`src/rtl/fetch_exec_sequencer_pkg.sv`:
```
// ============================================================================
// Module   : ctrl_pkg
// Brief    : Shared state encoding, strobe-vector fields and helpers for the
//            fetch/execute sequencer.
// Revision : 1.0 - initial release
// ============================================================================
`default_nettype none

package ctrl_pkg;

    typedef enum logic [2:0] {
        F1_ADDR = 3'd0,
        F1_REQ  = 3'd1,
        F1_WAIT = 3'd2,
        F2_ADDR = 3'd3,
        F2_REQ  = 3'd4,
        F2_WAIT = 3'd5,
        EXEC    = 3'd6,
        ERR     = 3'd7
    } state_t;

    localparam int c_STB_W         = 5;
    localparam int c_STB_MEM_START = 0;
    localparam int c_STB_MEM_RNW   = 1;
    localparam int c_STB_AR_LD     = 2;
    localparam int c_STB_PC_INC    = 3;
    localparam int c_STB_EXEC      = 4;

    // A zero length from the decoder means the full counter range.
    function automatic int unsigned eff_len(input int unsigned len, input int unsigned sc_w);
        return (len == 0) ? (32'd1 << sc_w) : len;
    endfunction

endpackage

`default_nettype wire

```
`src/rtl/fetch_exec_sequencer_step_decoder.sv`:
```
// ============================================================================
// Module   : step_decoder
// Brief    : Binary to one-hot decoder with enable; all outputs low when
//            disabled.
// Revision : 1.0 - initial release
// ============================================================================
`default_nettype none

module step_decoder #(
    parameter int SEL_W = 4
) (
    input  logic [SEL_W-1:0]    i_sel,
    input  logic                i_en,
    output logic [2**SEL_W-1:0] o_onehot
);

    generate
        for (genvar gi = 0; gi < 2**SEL_W; gi++) begin : g_bit
            assign o_onehot[gi] = i_en && (i_sel == SEL_W'(gi));
        end
    endgenerate

endmodule

`default_nettype wire

```
`src/rtl/fetch_exec_sequencer.sv`:
```
// ============================================================================
// Module   : fetch_exec_sequencer
// Brief    : One/two word instruction fetch with ready handshake and timeout,
//            followed by a programmable-length, stallable execute counter.
// Revision : 1.0 - initial release
// ============================================================================
`default_nettype none

module fetch_exec_sequencer
    import ctrl_pkg::*;
#(
    parameter int WORD_W  = 16,
    parameter int SC_W    = 4,
    parameter int EXT_BIT = 15,
    parameter int TIMEOUT = 255
) (
    input  logic                 clk,
    input  logic                 rst,
    input  logic                 mem_ready,
    input  logic [WORD_W-1:0]    mem_data,
    output logic                 mem_start,
    output logic                 mem_rnw,
    output logic                 ar_ld,
    output logic                 pc_inc,
    output logic [WORD_W-1:0]    ir1,
    output logic [WORD_W-1:0]    ir2,
    input  logic [SC_W-1:0]      exec_len,
    input  logic                 exec_stall,
    input  logic                 exec_done,
    output logic                 exec_valid,
    output logic [SC_W-1:0]      step,
    output logic [2**SC_W-1:0]   step_onehot,
    output logic                 bus_err
);

    localparam int                c_WC_W    = (TIMEOUT > 1) ? $clog2(TIMEOUT + 1) : 1;
    localparam logic [c_WC_W-1:0] c_TO_LAST = c_WC_W'((TIMEOUT > 0) ? TIMEOUT - 1 : 0);
    localparam logic [c_WC_W-1:0] c_WC_ONE  = c_WC_W'(1);
    localparam logic [SC_W:0]     c_LEN_ONE = (SC_W + 1)'(1);
    localparam logic [SC_W-1:0]   c_ST_ONE  = SC_W'(1);

    state_t               r_state;
    state_t               w_state_nxt;
    logic [WORD_W-1:0]    r_ir1;
    logic [WORD_W-1:0]    r_ir2;
    logic [SC_W-1:0]      r_step;
    logic [SC_W-1:0]      w_step_nxt;
    logic [c_WC_W-1:0]    r_wcnt;
    logic                 r_bus_err;
    logic                 w_ir1_ld;
    logic                 w_ir2_ld;
    logic                 w_timeout;
    logic                 w_last;
    logic                 w_in_wait;
    logic [SC_W:0]        w_eff_len;
    logic [c_STB_W-1:0]   w_stb;
    logic [c_STB_W-1:0]   w_stb_q;

    assign w_eff_len = (SC_W + 1)'(eff_len(32'(exec_len), SC_W));
    // >= rather than == so a decoder shrinking the length below the current step still ends EXEC.
    assign w_last    = ({1'b0, r_step} >= (w_eff_len - c_LEN_ONE));
    assign w_timeout = (TIMEOUT != 0) && (r_wcnt == c_TO_LAST);
    assign w_in_wait = (r_state == F1_WAIT) || (r_state == F2_WAIT);

    always_ff @(posedge clk) begin
        if (rst) begin
            r_state   <= F1_ADDR;
            r_ir1     <= '0;
            r_ir2     <= '0;
            r_step    <= '0;
            r_wcnt    <= '0;
            r_bus_err <= 1'b0;
        end else begin
            r_state <= w_state_nxt;
            r_step  <= w_step_nxt;
            if (w_ir1_ld) r_ir1 <= mem_data;
            if (w_ir2_ld) r_ir2 <= mem_data;
            r_wcnt  <= (w_in_wait && (w_state_nxt == r_state)) ? r_wcnt + c_WC_ONE : '0;
            if (w_state_nxt == ERR) r_bus_err <= 1'b1;
        end
    end

    always_comb begin
        w_state_nxt = r_state;
        w_step_nxt  = r_step;
        w_ir1_ld    = 1'b0;
        w_ir2_ld    = 1'b0;
        w_stb       = '0;
        case (r_state)
            F1_ADDR, F2_ADDR: begin
                w_stb[c_STB_AR_LD]  = 1'b1;
                w_stb[c_STB_PC_INC] = 1'b1;
                w_state_nxt         = (r_state == F1_ADDR) ? F1_REQ : F2_REQ;
            end
            F1_REQ, F2_REQ: begin
                w_stb[c_STB_MEM_START] = 1'b1;
                w_stb[c_STB_MEM_RNW]   = 1'b1;
                w_state_nxt            = (r_state == F1_REQ) ? F1_WAIT : F2_WAIT;
            end
            F1_WAIT: begin
                if (mem_ready) begin
                    w_ir1_ld    = 1'b1;
                    w_state_nxt = mem_data[EXT_BIT] ? F2_ADDR : EXEC;
                end else if (w_timeout) begin
                    w_state_nxt = ERR;
                end
            end
            F2_WAIT: begin
                if (mem_ready) begin
                    w_ir2_ld    = 1'b1;
                    w_state_nxt = EXEC;
                end else if (w_timeout) begin
                    w_state_nxt = ERR;
                end
            end
            EXEC: begin
                w_stb[c_STB_EXEC] = 1'b1;
                if (exec_done || w_last) begin
                    w_state_nxt = F1_ADDR;
                    w_step_nxt  = '0;
                end else if (!exec_stall) begin
                    w_step_nxt = r_step + c_ST_ONE;
                end
            end
            default: begin
                w_state_nxt = ERR;
            end
        endcase
    end

    assign w_stb_q     = rst ? '0 : w_stb;
    assign mem_start   = w_stb_q[c_STB_MEM_START];
    assign mem_rnw     = w_stb_q[c_STB_MEM_RNW];
    assign ar_ld       = w_stb_q[c_STB_AR_LD];
    assign pc_inc      = w_stb_q[c_STB_PC_INC];
    assign exec_valid  = w_stb_q[c_STB_EXEC];
    assign ir1         = r_ir1;
    assign ir2         = r_ir2;
    assign step        = r_step;
    assign bus_err     = r_bus_err;

    step_decoder #(
        .SEL_W (SC_W)
    ) u_step_decoder (
        .i_sel    (r_step),
        .i_en     (w_stb_q[c_STB_EXEC]),
        .o_onehot (step_onehot)
    );

endmodule

`default_nettype wire

```
`config.mk`:
```
export PLATFORM = ihp-sg13g2
export DESIGN_NAME = fetch_exec_sequencer
export DESIGN_NICKNAME = d
export VERILOG_FILES = /design/src/rtl/fetch_exec_sequencer_pkg.sv /design/src/rtl/fetch_exec_sequencer_step_decoder.sv /design/src/rtl/fetch_exec_sequencer.sv
export SDC_FILE = /design/constraint.sdc
export NUM_CORES = 1
export LEC_CHECK = 0
export ABC_AREA = 0
export BUFFER_PORTS_ARGS = -buffer_cell sg13g2_buf_2
export CAP_MARGIN = 5
export CORE_MARGIN = 20
export CORE_UTILIZATION = 53
export CTS_CLUSTER_DIAMETER = 60
export CTS_CLUSTER_SIZE = 7
export DETAILED_ROUTE_END_ITERATION = 8
export GPL_TIMING_DRIVEN = 0
export PLACE_DENSITY = 0.82
export SETUP_SLACK_MARGIN = 0.4
export SYNTH_ARGS = -nofsm -noshare
export SYNTH_HDL_FRONTEND = slang
export SYNTH_HIERARCHICAL = 1
export SYNTH_SLANG_ARGS = --single-unit
```
`constraint.sdc`:
```
create_clock -name clk -period 1.6 [get_ports clk]
set_clock_uncertainty 0.2 [all_clocks]
set_input_delay 0.16 -clock clk [delete_from_list [all_inputs] [get_ports clk]]
set_output_delay 0.16 -clock clk [all_outputs]
set_load 0.005 [all_outputs]
```
`ihp-sg13g2_excerpts/config.mk`:
```
# Excerpt of ihp-sg13g2/config.mk
# The design's config.mk overrides what is set with ?=.
export DONT_USE_CELLS += \
sg13g2_lgcp_1 \
sg13g2_sighold \
sg13g2_slgcp_1 \
sg13g2_dfrbp_2
export CORE_MARGIN ?= 17.5
export PLACE_DENSITY ?= 0.65
export MIN_ROUTING_LAYER    ?= Metal2
export MAX_ROUTING_LAYER    ?= Metal5
```
`ihp-sg13g2_excerpts/tech.lef`:
```
# Excerpt of ihp-sg13g2/lef/sg13g2_tech.lef
LAYER Metal1
  TYPE ROUTING ;
  DIRECTION HORIZONTAL ;
  PITCH 0.42 ;
  WIDTH 0.16 ;
END Metal1
LAYER Metal2
  TYPE ROUTING ;
  DIRECTION VERTICAL ;
  PITCH 0.48 ;
  WIDTH 0.20 ;
END Metal2
LAYER Metal3
  TYPE ROUTING ;
  DIRECTION HORIZONTAL ;
  PITCH 0.42 ;
  WIDTH 0.20 ;
END Metal3
LAYER Metal4
  TYPE ROUTING ;
  DIRECTION VERTICAL ;
  PITCH 0.48 ;
  WIDTH 0.20 ;
END Metal4
LAYER Metal5
  TYPE ROUTING ;
  DIRECTION HORIZONTAL ;
  PITCH 0.42 ;
  WIDTH 0.20 ;
END Metal5
# Excerpt of ihp-sg13g2/lef/sg13g2_stdcell.lef
SITE CoreSite
  CLASS CORE ;
  SIZE 0.48 BY 3.78 ;
END CoreSite
```
`ihp-sg13g2_excerpts/setRC.tcl`:
```
# Excerpt of ihp-sg13g2/setRC.tcl
# Resistance in kohm and capacitance in pF, per um of wire. Final timing uses extracted values instead.
set_layer_rc -layer Metal2 -resistance 2.53519E-03 -capacitance 1.69121E-04
set_layer_rc -layer Metal3 -resistance 1.54329E-03 -capacitance 1.82832E-04
set_layer_rc -layer Metal4 -resistance 6.31424E-04 -capacitance 1.66454E-04
set_layer_rc -layer Metal5 -resistance 6.84051E-04 -capacitance 8.57431E-05
set_wire_rc -signal -resistance 2.07259E-03 -capacitance 1.73072E-04
set_wire_rc -clock -resistance 2.48603E-03 -capacitance 1.44812E-04
```
`ihp-sg13g2_excerpts/cells.lib`:
```
/* Excerpt of the cell library that the flow read, with its values unchanged. Cells: for some kinds
   of gate, the type with the most total area after synthesis of the first run. Some cells of the
   worst setup path after synthesis of the first run are included. Some of that path's arcs have
   their delay table, with only the index points near the path's slews and loads. Where several
   tables fit an arc's edges, the slowest sets its delay; tables that set no delay on this path are
   left out. Everything else is left out. */
/* ihp-sg13g2/lib/sg13g2_stdcell_typ_1p20V_25C.lib */
library (sg13g2_stdcell_typ_1p20V_25C) {
  delay_model : table_lookup;
  capacitive_load_unit (1,pf);
  leakage_power_unit : "1pW";
  time_unit : "1ns";
  voltage_unit : "1V";
  input_threshold_pct_fall : 50;
  input_threshold_pct_rise : 50;
  nom_temperature : 25;
  nom_voltage : 1.2;
  output_threshold_pct_fall : 50;
  output_threshold_pct_rise : 50;
  slew_lower_threshold_pct_fall : 20;
  slew_lower_threshold_pct_rise : 20;
  slew_upper_threshold_pct_fall : 80;
  slew_upper_threshold_pct_rise : 80;
  operating_conditions (sg13g2_stdcell_typ_1p20V_25C) {
    process : 1;
    temperature : 25;
    voltage : 1.2;
  }
  lu_table_template (TIMING_DELAY_7x7ds1) {
    variable_1 : input_net_transition;
    variable_2 : total_output_net_capacitance;
  }
  cell (sg13g2_a21oi_1) {
    area : 9.072;
    cell_leakage_power : 114.477;
    pin (Y) {
      direction : "output";
      function : "!((A1*A2)+B1)";
      max_capacitance : 0.3;
    }
    pin (A1) {
      direction : "input";
      capacitance : 0.00301392;
    }
    pin (A2) {
      direction : "input";
      capacitance : 0.00304949;
    }
    pin (B1) {
      direction : "input";
      capacitance : 0.00287829;
    }
  }
  cell (sg13g2_a221oi_1) {
    area : 14.5152;
    pin (Y) {
      direction : "output";
      function : "!((A1*A2)+(B1*B2)+C1)";
      max_capacitance : 0.3;
      timing () {
        related_pin : "B2";
        timing_sense : negative_unate;
        timing_type : combinational;
        when : "(A1 * !A2 * B1 * !C1)";
        cell_rise (TIMING_DELAY_7x7ds1) {
          index_1 ("0.0186, 0.0966, 0.174");
          index_2 ("0.001, 0.0234, 0.039");
          values ( \
            "0.107336, 0.3069, 0.444153", \
            "0.136267, 0.33759, 0.475176", \
            "0.157489, 0.364341, 0.502094" \
          );
        }
      }
    }
    pin (A1) {
      direction : "input";
      capacitance : 0.00296655;
    }
    pin (A2) {
      direction : "input";
      capacitance : 0.00300247;
    }
    pin (B1) {
      direction : "input";
      capacitance : 0.00292453;
    }
    pin (B2) {
      direction : "input";
      capacitance : 0.00302059;
    }
    pin (C1) {
      direction : "input";
      capacitance : 0.0028559;
    }
  }
  cell (sg13g2_dfrbpq_1) {
    area : 48.9888;
    cell_leakage_power : 510.516;
    pin (Q) {
      direction : "output";
      function : "IQ";
      max_capacitance : 0.3;
      timing () {
        related_pin : "CLK";
        timing_sense : non_unate;
        timing_type : rising_edge;
        cell_rise (TIMING_DELAY_7x7ds1) {
          index_1 ("0.0186, 0.0966");
          index_2 ("0.039, 0.0648, 0.108");
          values ( \
            "0.264872, 0.336742, 0.456284", \
            "0.303134, 0.374646, 0.494267" \
          );
        }
      }
    }
    pin (CLK) {
      direction : "input";
      capacitance : 0.00276968;
    }
    pin (D) {
      direction : "input";
      capacitance : 0.00141962;
    }
    pin (RESET_B) {
      direction : "input";
      capacitance : 0.00508666;
    }
    ff (IQ,IQN) {
      clear : "RESET_B'";
      clocked_on : "CLK";
      next_state : "D";
    }
  }
  cell (sg13g2_nand2_1) {
    area : 7.2576;
    cell_leakage_power : 81.2456;
    pin (Y) {
      direction : "output";
      function : "!(A*B)";
      max_capacitance : 0.3;
    }
    pin (A) {
      direction : "input";
      capacitance : 0.00288593;
    }
    pin (B) {
      direction : "input";
      capacitance : 0.00297812;
    }
  }
  cell (sg13g2_o21ai_1) {
    area : 9.072;
    pin (Y) {
      direction : "output";
      function : "!((A1+A2)*B1)";
      max_capacitance : 0.3;
      timing () {
        related_pin : "A1";
        timing_sense : negative_unate;
        timing_type : combinational;
        cell_fall (TIMING_DELAY_7x7ds1) {
          index_1 ("0.0966, 0.174, 0.3294");
          index_2 ("0.001, 0.0234");
          values ( \
            "0.0732122, 0.176555", \
            "0.089886, 0.206298", \
            "0.11147, 0.254549" \
          );
        }
      }
    }
    pin (A1) {
      direction : "input";
      capacitance : 0.00337155;
    }
    pin (A2) {
      direction : "input";
      capacitance : 0.0033406;
    }
    pin (B1) {
      direction : "input";
      capacitance : 0.00320963;
    }
  }
  cell (sg13g2_or3_1) {
    area : 12.7008;
    pin (X) {
      direction : "output";
      function : "(A+B+C)";
      max_capacitance : 0.3;
      timing () {
        related_pin : "C";
        timing_sense : positive_unate;
        timing_type : combinational;
        cell_rise (TIMING_DELAY_7x7ds1) {
          index_1 ("0.0966, 0.174");
          index_2 ("0.001, 0.0234, 0.039");
          values ( \
            "0.0926472, 0.159668, 0.203109", \
            "0.11542, 0.183625, 0.2273" \
          );
        }
      }
    }
    pin (A) {
      direction : "input";
      capacitance : 0.00259423;
    }
    pin (B) {
      direction : "input";
      capacitance : 0.00252763;
    }
    pin (C) {
      direction : "input";
      capacitance : 0.00240308;
    }
  }
}
```
-- The excerpt's cells in the synthesized netlist of the first run
- instances and area (library cell ; count ; area of all instances (sq um)):
    dfrbpq_1 ; 48 ; 2351.5
    nand2_1 ; 72 ; 522.5
    a21oi_1 ; 44 ; 399.2
    o21ai_1 ; 13 ; 117.9
    or3_1 ; 3 ; 38.1
    a221oi_1 ; 2 ; 29.0
    types not in the excerpt (24) ; 120 ; 1168.5
    total ; 302 ; 4626.7

-- Cell delays on the worst setup path before layout of the first run
No wires, ideal clock.
- kind: reg-to-reg
- launch clock arrival: 0.0000 ns
- arcs (library cell ; pins ; edges ; input transition (ns) ; output load (pF) ; arc delay (ns) ; arrival at the output (ns)):
    dfrbpq_1 ; CLK to Q ; rise to rise ; 0.0000 ; 0.0433 ; 0.2677 ; 0.2677
    nand3b_1 ; B to Y ; rise to fall ; 0.1828 ; 0.0030 ; 0.1134 ; 0.3811
    a221oi_1 ; B2 to Y ; fall to rise ; 0.0713 ; 0.0025 ; 0.1403 ; 0.5214
    or3_1 ; C to X ; rise to rise ; 0.1034 ; 0.0204 ; 0.1526 ; 0.6740
    a21oi_2 ; A1 to Y ; rise to fall ; 0.0927 ; 0.0087 ; 0.0811 ; 0.7551
    o21ai_1 ; A2 to Y ; fall to rise ; 0.0743 ; 0.0104 ; 0.1476 ; 0.9027
    o21ai_1 ; A1 to Y ; rise to fall ; 0.1424 ; 0.0014 ; 0.0852 ; 0.9879
- data arrival time: 0.9879 ns
- required time: 1.2739 ns
- setup slack: 0.2860 ns

==> results of run 1 <==
==> layer usage <==
metal   track usage, %  wire length (um)  vias to the layer above  share of wire, %
Metal1               -                 -                     1440                 -
Metal2            31.6              8430                     1615                48
Metal3            14.4              6890                      282                40
Metal4           0.863              2060                        9                12
Metal5          0.0204                57                        -              0.33
==> through the flow <==
stage | instances | hold slack (ns)
after floorplan | 349 | 0.0658
after global placement | 430 | 0.0852
after detailed placement | 447 | 0.0880
after CTS | 515 | 0.0157
after global routing | 527 | 0.0183
final | 527 | 0.0338
==> worst reg2reg max path: cells and delay by family, from the launching register on <==
kind | cells | stage delay [ns]
and+or+nand+nor | 5 | 0.65
buffers and inverters | 5 | 0.43
DFF | 1 | 0.21
AOI/OAI and AO/OA | 1 | 0.04
==> kinds of logic (layout without fill, tap and decap cells) <==
| group | after synthesis | in the layout | synth area share [%] |
|---|---|---|---|
| simple gates | 157 | 157 | 28.7 |
| buf+inv | 27 | 205 | 5.37 |
| compound gates | 60 | 60 | 12.1 |
| flops | 48 | 48 | 50.8 |
| xor+xnor | 9 | 9 | 2.82 |
| other cells | 1 | 48 | 0.157 |
==> final cells by class <==
cell class	instances	area [um^2]	area share (%)
plain buffers	17	294	3.78
flip-flops and latches	48	2370	30.4
repair buffers	162	2100	27.1
tie cells	48	348	4.48
clock buffers	16	181	2.33
inverters	10	59.9	0.770
multi-input cells	226	2420	31.1
==> registers in the layout, summed over array words and instances, names as in the netlist <==
name     cells
step         4
bus_err      1
r_wcnt       8
ir2         16
r_state      3
ir1         16
==> power by group through the flow <==
stage	sequential, uW	clock [uW]	combinational [uW]
floorplan	1690	0	142
global route	1680	614	530
global placement	1690	0	222
detailed placement	1700	0	237
CTS	1670	542	389
finish	1680	560	509
==> repair_timing <==
item / CTS / global route
hold endpoints to repair: 33 / 1
gates resized for setup: 118 / 50
setup buffers: 35 / 12
pin swaps: 37 / 26
endpoints found under the setup margin: 69 / 69
==> worst paths after layout <==
check	endpoint	start	cells after the start	slack [ns]
hold / removal	step[2]	exec_stall	4	0.03
hold reg to reg	ir1[9]	ir1[9]	2	0.11
setup reg to reg	r_wcnt[5]	r_state[1]	11	-0.08
setup / recovery	exec_valid	r_state[1]	11	-0.28
==> layout by cell type, fill, tap and decap left out, types with 4 or more instances in the layout <==
| master | Yosys | layout |
|---|---|---|
| dfrbpq_2 | 0 | 8 |
| nor2b_1 | 5 | 4 |
| a21oi_2 | 1 | 21 |
| dlygate4sd3_1 | 0 | 17 |
| nor3_2 | 4 | 12 |
| o21ai_1 | 13 | 13 |
| xnor2_1 | 6 | 6 |
| dfrbpq_1 | 48 | 40 |
| tiehi | 1 | 48 |
| buf_1 | 8 | 44 |
| buf_2 | 4 | 89 |
| nor4_2 | 0 | 5 |
| buf_16 | 0 | 11 |
| nand2_1 | 72 | 37 |
| nand2_2 | 2 | 37 |
| buf_8 | 3 | 20 |
| a21oi_1 | 44 | 24 |
| nor2_1 | 27 | 15 |
| nand3_1 | 7 | 7 |
| buf_4 | 2 | 14 |
| nand2b_1 | 8 | 8 |
| inv_1 | 10 | 7 |
| nor2_2 | 0 | 12 |
==> results.tsv, run 1 <==
stage	metric	value	unit
synthesis	yosysTopAreaCellShare	50.8	%
power_and_ir_drop	power_frac_seq	61.1	%
finish	nets	547	
synthesis	synth_area_leaders	dfrbpq_1 51%, nand2_1 11%, a21oi_1 8.6%	
detailed_routing	drtIter0Drc	433	
detailed_routing	drt_pass1_iterations	4	
detailed_routing	wl_per_cell	33.1	um
timing	drv_fanout	0	
finish	diodes	0	
detailed_routing	drt-total-wl	17400	um
setup_path	slowest_delay	0.21	ns
timing	finalSetupTns	-3.64	ns
global_routing	grt_max_degree	9	
finish	syn_to_final_growth	68.0	%
place	dp_hpwl	8220	um
cts	cts_buffers	9	
power_and_ir_drop	p_switching	550	uW
run_status	violations	negative setup slack	
floorplanning	ios	83	
detailed_routing	num_vias	3346	
cts	cts_tree	built	
cts	cts.htree.levels	3	
setup_path	crit_path_top_delay_cell	dfrbpq_2	
finish	fin_util	92.0	%
place	placed_cell_area	5860	um^2
setup_path	crit_type	reg -> out	
setup_path	required	1.24	ns
floorplanning	initial_core_util	54.8	%
power_and_ir_drop	p_leak	0.132	uW
synthesis	avgSynthCellArea	15.3	um^2
finish	nFillCells	201	
synthesis	synth.distinct_cells	30	
place	place.gp.congestion	0.571	
global_routing	grt.overflow.total	0	
timing	slew_headroom	84.6	%
hold_path	hold_path.class	in -> reg	
floorplanning	core_area	8450	um^2
run_status	outcome	finished with violations	
synthesis	synth.most_common_cell	nand2_1	
global_routing	grt_pass1_wl	21700	um
cts	hold_buffers	17	
timing	fin_ws	-0.279	ns
timing	period_needed	1.88	ns
floorplanning	dieHeight	133	um
cts	root_buffer	buf_4	
synthesis	netlist_area	4630	um^2
floorplanning	die_x	133	um
synthesis	netlist_instances	302	
synthesis	seq_area_frac_synth	50.8	%
global_routing	antenna_found_initial	0	
synthesis	ys_dominant_reg_cell	dfrbpq_1	
timing	hold_violations	0	
setup_path	start_kind	flip-flop	
setup_path	cp_max_fo	6	
finish	drive_gt1_share	45.2	%
detailed_routing	antenna_left	0	
synthesis	ys_ff_latch	48	
power_and_ir_drop	p_per_area	354	nW/um^2
power_and_ir_drop	finalPower	2750	uW
cts	clock_path_buffers	2	
timing	finalMaxSlewViolations	0	
cts	clk_pin_slew	0.05	ns
setup_path	end_kind	output pin	
detailed_routing	avgViaCountPerCell	6.35	
finish	fin_area	7770	um^2
synthesis	yosys-top-cells-count	72 x nand2_1, 48 x dfrbpq_1, 44 x a21oi_1	
setup_path	path_buf_inv	8	
timing	fmax	532	MHz
synthesis	yosysTopAreaCell	dfrbpq_1	
setup_path	critPathArrivalTime	1.52	ns
timing	rsz0062_at_grt	yes	
synthesis	ys.warnings.count	4	
timing	fin_crit_sh	117	%
timing	setup_violations	36	
power_and_ir_drop	ir_drop	4.08	mV
job	cap_violations	0	
cts	insertion_delay	0.25	ns
setup_path	cp_cell_sequence	buf_8 > buf_16 > nor2b_2 > nand2_2 > nor2_2 > buf_2 > buf_2 > buf_1 > buf_1 > buf_1 > buf_2	
power_and_ir_drop	clockPowerShare	20.4	%
cts	cts.sinks	48	
setup_path	critPathTopFamily	buffers and inverters	
power_and_ir_drop	netSwitchingFraction	20.0	%
detailed_routing	drc_errors	0	
place	place_ws	-0.111	ns
place	io_buffers	81	
floorplanning	tap_cells	0	
power_and_ir_drop	combPwrFrac	18.5	%
global_routing	grt_pass1_vias	2998	
timing	tightestPinTransition	0.387	ns
floorplanning	die_area	17800	um^2
floorplanning	rows	24	
global_routing	gr-usage-all-layers	11.1	%
power_and_ir_drop	p_int	2200	uW
(Power assumes the default switching activity.)
==> run 2, diff against run 1 <==
CORE_MARGIN = unset   (was 20)
==> run 2 against run 1 <==
The run still ends with negative setup slack unresolved. Critical path depth down 2. Combinational power down 4.5%. Register-to-register slack worse by 0.12 ns. Routed wire length up 4.0%. Critical endpoint is now step_onehot[3]. Highest routed layer unchanged.
==> results.tsv, run 2 (synthesized netlist as in run 1, its figures left out) <==
stage	metric	value	unit	change
timing	fmax	541	MHz	+1.7%
detailed_routing	antenna_left	0		unchanged
detailed_routing	drt-total-wl	18100	um	+4.0%
floorplanning	rows	24		unchanged
power_and_ir_drop	p_leak	0.127	uW	-4.1%
detailed_routing	wl_metal3	6530	um	-5.1%
finish	drive_gt1_share	44.9	%	-0.29 points
timing	setup_violations	35		-2.8%
setup_path	required	1.24	ns	about the same
cts	cts_buffers	9		unchanged
hold_path	hold_path.class	in -> reg		
place	place.gp.congestion	0.505		-11%
finish	nets	566		+3.5%
cts	root_buffer	buf_4		
timing	fin_ws	-0.248	ns	+0.0308 ns
detailed_routing	num_vias	3545		+5.9%
cts	cts.htree.levels	3		unchanged
power_and_ir_drop	p_per_area	351	nW/um^2	-0.89%
setup_path	crit_type	reg -> out		
timing	slew_headroom	82.7	%	-1.9 points
run_status	violations	negative setup slack		
timing	drv_fanout	0		unchanged
timing	tightestPinTransition	0.434	ns	+0.0472 ns
global_routing	grt_max_degree	9		unchanged
cts	clock_path_buffers	2		unchanged
finish	fin_util	92.4	%	+0.39 points
place	place_ws	-0.105	ns	+0.00617 ns
cts	clk_pin_slew	0.06	ns	about the same
finish	diodes	0		unchanged
place	dp_cells	447		unchanged
setup_path	reg2reg_slack	-0.20	ns	-0.12 ns
floorplanning	die_x	128	um	-3.7%
power_and_ir_drop	finalPower	2740	uW	-0.47%
cts	cts_tree	built		
detailed_routing	route.top_layer_used	Metal5		
timing	hold_violations	0		unchanged
timing	rsz0062_at_grt	yes		
global_routing	gr-usage-all-layers	12.0	%	+0.88 points
floorplanning	ios	83		unchanged
finish	final_cells	546		+3.6%
power_and_ir_drop	ir_drop	3.34	mV	-18%
floorplanning	dieHeight	128	um	-3.7%
finish	nFillCells	201		unchanged
setup_path	end_kind	output pin		
detailed_routing	wirelength_metal2	8830	um	+4.8%
finish	final_common_cell	buf_2		
detailed_routing	drc_errors	0		unchanged
finish	most-common-layout-cells	99 x buf_2, 60 x buf_1, 48 x tiehi		
global_routing	antenna_found_initial	0		unchanged
global_routing	grt_pass1_vias	3046		+1.6%
timing	fin_crit_sh	116	%	-1.9 points
run_status	outcome	finished with violations		
place	dp_hpwl	7810	um	-5.0%
global_routing	grt.overflow.total	0		unchanged
timing	period_needed	1.85	ns	-0.0308 ns
setup_path	critPathArrivalTime	1.49	ns	-0.03 ns
cts	insertion_delay	0.25	ns	about the same
global_routing	grt_pass1_wl	21600	um	-0.50%
detailed_routing	avgViaCountPerCell	6.49		+2.3%
floorplanning	die_area	16500	um^2	-7.4%
job	cap_violations	0		unchanged
detailed_routing	drtIter0Drc	369		-15%
finish	syn_to_final_growth	68.7	%	
floorplanning	core_area	8450	um^2	unchanged
timing	finalMaxSlewViolations	0		unchanged
setup_path	cp_max_fo	6		unchanged
detailed_routing	drt_pass1_iterations	4		unchanged
place	io_buffers	81		unchanged
floorplanning	initial_core_util	54.8	%	unchanged
detailed_routing	wl_per_cell	33.2	um	+0.42%
cts	cts.sinks	48		unchanged
setup_path	start_kind	flip-flop		
detailed_routing	wl_metal4	2740	um	+33%
floorplanning	tap_cells	0		unchanged
==> run 2: cell types whose count changed in the layout (fill, tap and decap cells not counted), moves of 8 or more <==
cell and change:
buf_2 +10, a21oi_2 +12, buf_1 +16, a21oi_1 -12
buf_8 -8
==> run 2: what timing repair did <==
action                                  in CTS  in global routing
resized for setup                          115                 54
endpoints found under the hold margin       33                  0
hold buffers                                17                  0
endpoints found under the setup margin      69                 69
setup buffers                               52                 14
pin swaps                                   44                 28
==> run 2: critical path, stage by stage (launching register included) <==
cell	delay, ns
dfrbpq_2	0.20
buf_8	0.07
buf_16	0.06
nor2b_2	0.11
nand2_2	0.08
nor2_2	0.13
buf_1	0.11
nand3_1	0.18
nor3_1	0.18
buf_2	0.13
==> run 2: per-layer routing <==
metal,GRT usage [%],up-vias
Metal3,16.6,344
Metal4,0.664,9
Metal2,32.7,1717
Metal1,-,1475
Metal5,0,-
==> run 2: worst paths after layout <==
check                   from             end  cells past startpoint
setup / recovery  r_state[1]  step_onehot[3]                      9
setup reg to reg  r_state[1]         step[3]                     16
hold / removal    exec_stall         step[1]                      4
hold reg to reg       ir1[9]          ir1[9]                      2
==> run 2: layout make-up <==
cell class / count / area, um^2 / share of cell area, %
Multi-Input combinational cell: 226 / 2460 / 31.5
Clock buffer: 16 / 181 / 2.32
Buffer: 17 / 283 / 3.63
Timing Repair Buffer: 181 / 2120 / 27.1
Inverter: 10 / 59.9 / 0.767
Tie cell: 48 / 348 / 4.46
Sequential cell: 48 / 2360 / 30.2
==> run 2: power breakdown <==
group          switching (uW)  total, uW  internal (uW)
clock network             319        576            257
registers                14.1       1670           1660
logic                     236        486            250
total                     569       2740           2170
==> run 2: stage by stage <==
step	instance area [um^2]	hold WS [ns]	TNS, ns
after floorplan	5000	0.0658	0
after global placement	5740	0.0859	0
after detailed placement	5860	0.0891	-0.902
after CTS	7420	0.00526	-0.0349
after global routing	7810	0.0650	-5.37
final	7810	0.0667	-3.20
==> run 3, diff against run 2 <==
CAP_MARGIN = 20   (was 5)
CORE_UTILIZATION = 57   (was 53)
PLACE_DENSITY = 0.88   (was 0.82)
clock period = 2.2 ns   (was 1.6 ns; I/O delays follow)
==> run 3 against run 2 <==
The flow now finishes without violations. Global-route usage shrank 2.1 points. Total power shrank 36%. Register-to-register slack gained 0.69 ns. Utilization shrank 10 points. Clock-buffer cell count shrank 7. Cell count shrank 10%. Worst setup slack gained 0.73 ns. Combinational power shrank 56%. Sequential share of layout area grew 6.3 points. Critical path type unchanged. Critical endpoint is now exec_valid. Highest routed layer is now Metal4.
==> results.tsv, run 3 (synthesized netlist as in run 1, its figures left out) <==
stage	metric	value	unit	change
power_and_ir_drop	p_leak	0.129	uW	+2.1%
cts	clk_pin_slew	0.05	ns	about the same
place	placed_cell_area	5830	um^2	-0.62%
power_and_ir_drop	ir_drop	3.41	mV	+2.0%
detailed_routing	drt-total-wl	11100	um	-39%
finish	syn_to_final_growth	39.1	%	
floorplanning	initial_core_util	59.3	%	+4.5 points
run_status	outcome	complete, no violations		
setup_path	slowest_delay	0.20	ns	about the same
detailed_routing	drt_pass1_iterations	4		unchanged
floorplanning	die_area	15600	um^2	-5.1%
cts	cts.sinks	48		unchanged
finish	multi_input_area	2040	um^2	-17%
floorplanning	die_x	125	um	-2.6%
place	place.gp.congestion	0.467		-7.6%
global_routing	gr-usage-all-layers	9.88	%	-2.1 points
finish	most-common-layout-cells	88 x buf_2, 71 x nand2_1, 48 x dfrbpq_1, 48 x tiehi, 44 x a21oi_1		
place	io_buffers	81		unchanged
timing	finalSetupTns	0	ns	+3.20 ns
timing	fin_crit_sh	78.1	%	
place	dp_cells	447		unchanged
setup_path	crit_type	reg -> out		
timing	tightestPinTransition	0.333	ns	-0.102 ns
timing	hold_violations	0		unchanged
hold_path	hold_path.class	reg -> reg		
detailed_routing	avgViaCountPerCell	5.44		-16%
setup_path	critPathArrivalTime	1.30	ns	-0.19 ns
cts	insertion_delay	0.23	ns	-0.02 ns
finish	regArea	2350	um^2	-0.31%
setup_path	critPathTopFamily	buffers and inverters		
timing	finalMaxSlewViolations	0		unchanged
floorplanning	ios	83		unchanged
setup_path	cp_cell_sequence	buf_8 > buf_16 > nor2b_2 > nand2_2 > nor2_2 > buf_2 > buf_1 > buf_1 > buf_1 > buf_1 > buf_2		
detailed_routing	wirelength_metal2	6260	um	-29%
timing	setup_violations	0		-100%
detailed_routing	antenna_left	0		unchanged
finish	fin_area	6430	um^2	-18%
detailed_routing	drtIter0Drc	180		-51%
detailed_routing	route.top_layer_used	Metal4		
global_routing	grt_pass1_vias	2643		-13%
setup_path	cp_max_fo	7		+1
job	cap_violations	0		unchanged
power_and_ir_drop	p_per_area	274	nW/um^2	-22%
timing	rsz0062_at_grt	yes		
floorplanning	rows	23		-4.2%
floorplanning	core_area	7800	um^2	-7.6%
timing	slew_headroom	86.7	%	+4.0 points
detailed_routing	wl_metal4	666	um	-76%
finish	final_cells	490		-10%
detailed_routing	wl_per_cell	22.7	um	-32%
setup_path	crit_path_top_delay_cell	dfrbpq_1		
place	dp_hpwl	7920	um	+1.4%
cts	root_buffer	buf_4		
setup_path	required	1.78	ns	+0.54 ns
global_routing	grt_pass1_wl	17300	um	-20%
detailed_routing	num_vias	2666		-25%
detailed_routing	drc_errors	0		unchanged
floorplanning	dieHeight	125	um	-2.6%
finish	nets	517		-8.7%
setup_path	crit_top_cell	buf_1		
timing	fmax	582	MHz	
cts	cts_tree	built		
timing	period_needed	1.72	ns	
finish	drive_gt1_share	24.3	%	-21 points
cts	cts_buffers	9		unchanged
finish	nFillCells	311		+55%
global_routing	grt.overflow.total	0		unchanged
floorplanning	tap_cells	0		unchanged
cts	cts.htree.levels	3		unchanged
setup_path	end_kind	output pin		
timing	drv_fanout	0		unchanged
global_routing	antenna_found_initial	0		unchanged
cts	clock_path_buffers	2		unchanged
setup_path	path_buf_inv	8		+4
finish	final_common_cell	buf_2		
setup_path	start_kind	flip-flop		
global_routing	grt_max_degree	9		unchanged
detailed_routing	wl_metal3	4190	um	-36%
finish	diodes	0		unchanged
run 3: timing repair:
item                                    CTS  global route
resized for setup                         3             8
pin swaps                                 3             1
setup buffers                            10             7
hold buffers                             17             0
hold endpoints to repair                 33             0
endpoints found under the setup margin   16            27
run 3: cell type report:
cell class              instances  share of cell area [%]
plain buffers                  17                    3.02
clock buffers                   9                    2.03
inverters                      10                   0.846
multi-input cells             226                    31.7
flip-flops and latches         48                    36.5
tie cells                      48                    5.41
repair buffers                132                    20.5
run 3: worst paths after layout:
kind | start | to | slack [ns] | cells after the start
worst max register to register | r_state[1] | ir1[13] | 0.49 | 11
worst min-delay path | ir2[9] | ir2[9] | 0.10 | 2
worst max-delay path | r_state[1] | exec_valid | 0.48 | 11
worst min register to register | ir2[9] | ir2[9] | 0.10 | 2
run 3: report_power, final:
| part | internal, uW | switching (uW) | total [uW] |
|---|---|---|---|
| Sequential | 1210 | 8.25 | 1220 |
| Clock | 150 | 180 | 331 |
| Combinational | 107 | 105 | 212 |
run 3: layer usage:
metal   vias to the layer above  track usage (%)
Metal5                        -                0
Metal4                        0            0.731
Metal3                       87             13.2
Metal2                     1208             27.5
Metal1                     1371                -
run 3: metrics by stage:
step	hold slack, ns	setup WS, ns	power [uW]	utilization, %
detailed placement	0.0901	0.437	1400	74.7
finish	0.103	0.481	1760	82.4
floorplan	0.0853	0.841	1330	-
global route	0.113	0.384	1820	82.4
global placement	0.0850	0.646	1390	73.1
CTS	0.102	0.418	1750	81.1
run 3: worst min-delay path: stages, from the launching register on:
cell	delay, ns
dfrbpq_1	0.18
nand2_1	0.04
a21oi_1	0.05
